## src/rtl/wb_regfile.sv

```systemverilog
// wb_regfile: writeback select, 32-entry flop register file with write-first bypass, commit counter
module wb_regfile #(
  parameter int WIDTH    = 32,
  parameter int REG_BITS = 5,
  parameter int CNT_W    = 32
) (
  input  logic                clk,
  input  logic                rst_n,
  input  logic [WIDTH-1:0]    alu_res_reg,
  input  logic [WIDTH-1:0]    read_data_reg,
  input  logic [REG_BITS-1:0] rd_reg,
  input  logic                mem_to_reg_reg,
  input  logic                reg_write_reg,
  input  logic [REG_BITS-1:0] rs_addr,
  input  logic [REG_BITS-1:0] rt_addr,
  output logic [WIDTH-1:0]    rs_data,
  output logic [WIDTH-1:0]    rt_data,
  output logic [WIDTH-1:0]    wb_data,
  output logic                wr_commit,
  output logic [CNT_W-1:0]    commit_count
);
  localparam int N = 2 ** REG_BITS;
  logic [WIDTH-1:0] regs_q [N];
  logic [CNT_W-1:0] cnt_q, cnt_d;
  logic             commit;
  always_comb begin
    wb_data   = mem_to_reg_reg ? read_data_reg : alu_res_reg;
    commit    = reg_write_reg && (rd_reg != '0) && rst_n;
    wr_commit = commit;
    rs_data   = (rs_addr == '0) ? '0 : (commit && rs_addr == rd_reg) ? wb_data : regs_q[rs_addr];
    rt_data   = (rt_addr == '0) ? '0 : (commit && rt_addr == rd_reg) ? wb_data : regs_q[rt_addr];
    cnt_d     = commit ? cnt_q + CNT_W'(1) : cnt_q;
  end
  always_ff @(posedge clk or negedge rst_n) begin
    if (!rst_n) begin
      for (int i = 0; i < N; i++) regs_q[i] <= '0;
      cnt_q <= '0;
    end else begin
      if (commit) regs_q[rd_reg] <= wb_data;
      cnt_q <= cnt_d;
    end
  end
  assign commit_count = cnt_q;
endmodule

```

## config.mk

```make
export PLATFORM = asap7
export DESIGN_NAME = wb_regfile
export DESIGN_NICKNAME = d
export VERILOG_FILES = /design/src/rtl/wb_regfile.sv
export SDC_FILE = /design/constraint.sdc
export NUM_CORES = 2
export LEC_CHECK = 0
export BUFFER_PORTS_ARGS = -buffer_cell BUFx3_ASAP7_75t_R
export CORE_MARGIN = 1
export CORE_UTILIZATION = 57
export CORNER = BC
export DETAILED_ROUTE_END_ITERATION = 12
export PLACE_DENSITY_LB_ADDON = 0.12
export SYNTH_ARGS = -nofsm -noshare
export SYNTH_HDL_FRONTEND = slang
export SYNTH_SLANG_ARGS = --single-unit
export TNS_END_PERCENT = 1
```

## constraint.sdc

```tcl
# times in ps, capacitances in fF
create_clock -name clk -period 200 [get_ports clk]
set_input_delay 10 -clock clk [delete_from_list [all_inputs] [get_ports clk]]
set_output_delay 10 -clock clk [all_outputs]
set_load 3 [all_outputs]
```

==> impl_metrics.json <==
{
  "outcome": "finished, violations left",
  "violations": "negative hold slack, negative setup slack",
  "synth_common_cells": "1571 x NAND2x1, 1268 x OA21x2, 1024 x DFFASRHQNx1, 921 x OA211x2, 641 x BUFx2",
  "clkPwrFrac_pct": 24.2,
  "pwr-share-seq_pct": 38.8,
  "slew_headroom_pct": 16.9,
  "yosys_most_used_dff": "DFFASRHQNx1",
  "hpwl_um": 23600,
  "drtIter0Drc": 2644,
  "clk_latency_ps": 92,
  "yosys-top-cells-area": "DFFASRHQNx1 40%, NAND2x1 14%, OA21x2 13%",
  "fin_ws_ps": -116,
  "clk_path_buf_depth": 3,
  "drtPass1Iterations": 5,
  "async_flop_share_pct": 100,
  "vias": 85200,
  "path_class": "flop to primary output",
  "coreArea_um2": 1690,
  "cts_setup_buffers": 0,
  "drive_above_1_share_pct": 44.4,
  "crit_chain": "NAND2x1 > OA211x2 > OA21x2 > OR5x1 > OA211x2 > AO21x2 > BUFx6f",
  "finalWorstPathRequiredPeriod_ps": 316,
  "final_nets": 9528,
  "die_area_um2": 1860,
  "num_antenna_cells": 0,
  "grt-ovfl-total": 0,
  "avgSynthCellArea_um2": 0.130,
  "timing.critical_path.mode_cell": "OA211x2",
  "cts.clk_slew.worst_paths_ps": 14,
  "grt_setup_unrepaired": "yes",
  "grt_pass1_vias": 71900,
  "p_leak_nw": 711,
  "vias_per_cell": 8.63,
  "finalSetupTns_ps": -6547,
  "die_x_um": 43.2,
  "ys_types": 32,
  "drc": 0,
  "crit_buf_inv": 1,
  "cp_slowest_stage_delay_ps": 46,
  "start_util_pct": 57.3,
  "netlist.area_leader.share_pct": 40.2,
  "clock_skew_ps": 9.19,
  "clockRootBuffer": "BUFx8",
  "n_fill_cell": 9055,
  "slowest_stage": "DFFASRHQNx1",
  "clock_sinks": 1024,
  "die_y_um": 43.2,
  "io_buffers": 211,
  "fin_area_um2": 1160,
  "required_ps": 190,
  "place_area_um2": 1120,
  "p_per_area_nw_per_um2": 21300,
  "combPwrFrac_pct": 36.9,
  "peakVddDrop_mv": 9.79,
  "startpoint_type": "flop",
  "gp_congestion": 0.662,
  "synth_area_um2": 966,
  "cts_tree": "done",
  "cts_buffers": 55,
  "grt_usage_pct": 21.1,
  "hold_viol": 1,
  "seq_area_frac_synth_pct": 40.2,
  "whs_ps": -0.310,
  "tightest_slew_ps": 266,
  "finalSetupViolations": 83,
  "routedWlPerCell_um": 3.42,
  "area.growth.synth_to_final_pct": 20.2,
  "min_path_type": "input pin to asynchronous set/reset pin",
  "synth_area_leader_cell": "DFFASRHQNx1",
  "clock.fmax_mhz": 3160,
  "grt_max_degree": 91,
  "switching_share_pct": 32.1,
  "grt_pass1_wl_um": 47000,
  "critPathArrivalTime_ps": 306,
  "h-tree-depth": 2,
  "rows": 152,
  "max_cap_violations": 0,
  "yosysMostFrequentCell": "NAND2x1",
  "critPathMaxFanout": 2,
  "slew_violations": 0,
  "p_sw_mw": 7.94,
  "ys_ff_latch": 1024,
  "end_kind": "primary output",
  "period_share_pct": 158,
  "crit_family": "compound AO/OA/AOI/OAI gates",
  "routed_wl_um": 33700,
  "syn_inst": 7408,
  "intPower_mw": 16.8,
  "final_antenna_net_count": 0,
  "io_pins": 212,
  "ys_warn_count": 1
}
-- worst paths after layout --
path	to	startpoint	slack (ps)	depth (start not counted)
min in group clk	regs_q[33]	read_data_reg[1]	7	6
min	regs_q[68]	rst_n	-0.3	5
max in group asynchronous	regs_q[914]	rst_n	12	8
max	rt_data[5]	regs_q[37]	-116	7
max reg2reg	commit_count[31]	commit_count[2]	-31	6
min reg2reg	regs_q[534]	regs_q[534]	46	1
-- cell families after synthesis --
logic type,after synthesis,share of synthesized area (%)
flip-flops,1024,40.2
buffers and inverters,1385,8.80
other,1,0.00453
AO/OA/AOI/OAI,2878,31.2
AND/OR/NAND/NOR,2081,19.1
XOR/XNOR,39,0.647
-- routing by layer --
| layer | GRT usage (%) | wire length [um] | up-vias | share of wire, % |
|---|---|---|---|---|
| M4 | 9.02 | 6830 | 1033 | 20 |
| M3 | 42.5 | 16100 | 9242 | 48 |
| M1 | - | - | 28300 | - |
| M2 | 45.7 | 8980 | 46500 | 27 |
| M5 | 6.28 | 1640 | 93 | 4.8 |
| M7 | 0.305 | 63 | - | 0.19 |
| M6 | 0.291 | 117 | 17 | 0.35 |
-- cells in the final DEF (no fill, tap or decap), types with 49 or more instances in the layout --
| master | count |
|---|---|
| NAND2x1 | 1561 |
| OA21x2 | 1268 |
| BUFx3 | 1160 |
| DFFASRHQNx1 | 1024 |
| TIEHIx1 | 1024 |
| OA211x2 | 921 |
| INVx1 | 617 |
| AO21x1 | 564 |
| BUFx6f | 401 |
| BUFx2 | 144 |
| OR3x1 | 127 |
| NOR2x1 | 98 |
| OR4x1 | 67 |
| AND2x2 | 60 |
| BUFx16f | 54 |
| OR5x1 | 52 |
| OR2x2 | 49 |
-- area by class of cell --
class,instances,area [um2],share of cell area (%)
Clock buffer,79,21.4,1.84
Clock inverter,18,1.57,0.136
Inverter,626,27.5,2.37
Multi-Input combinational cell,4998,494,42.5
Sequential cell,1024,388,33.4
Tap cell,381,11.1,0.956
Tie cell,1024,44.8,3.86
Timing Repair Buffer,1716,173,14.9
-- per-stage QoR --
stage | hold WS, ps | instances | utilization (%) | setup WS [ps] | total power, mW
after floorplan | -6.90 | 8431 | - | -20.6 | 16.1
after global placement | 33.5 | 9622 | 66.7 | -62.9 | 18.5
after detailed placement | 32.7 | 9622 | 66.7 | -63.5 | 18.5
after CTS | 0.319 | 9864 | 68.8 | -122 | 24.5
after global routing | 1.61 | 9866 | 68.9 | -124 | 25.2
final | -0.310 | 9866 | 68.9 | -116 | 24.7
-- power by group through the flow --
| stage | combinational (mW) | clock [mW] | sequential [mW] |
|---|---|---|---|
| floorplan | 6.28 | 0 | 9.78 |
| global placement | 8.73 | 0 | 9.73 |
| detailed placement | 8.81 | 0 | 9.74 |
| CTS | 8.99 | 5.93 | 9.59 |
| global route | 9.39 | 6.14 | 9.65 |
| finish | 9.13 | 5.99 | 9.60 |
-- repair_timing --
action | in CTS | in global routing
hold buffers | 145 | 0
hold endpoints to repair | 1172 | 0
resized for setup | 56 | 32
pin swaps | 45 | 21
endpoints found under the setup margin | 84 | 100
-- worst register-to-register path, delay by kind of cell, from the launching register on --
family	cells	stage delay, ps
simple gates	5	150
xor+xnor	1	21
flops	1	50
-- state kept, by name, summed over array words and instances (netlist names) --
register,count
regs_q,992
commit_count,32
(Power assumes the default switching activity.)
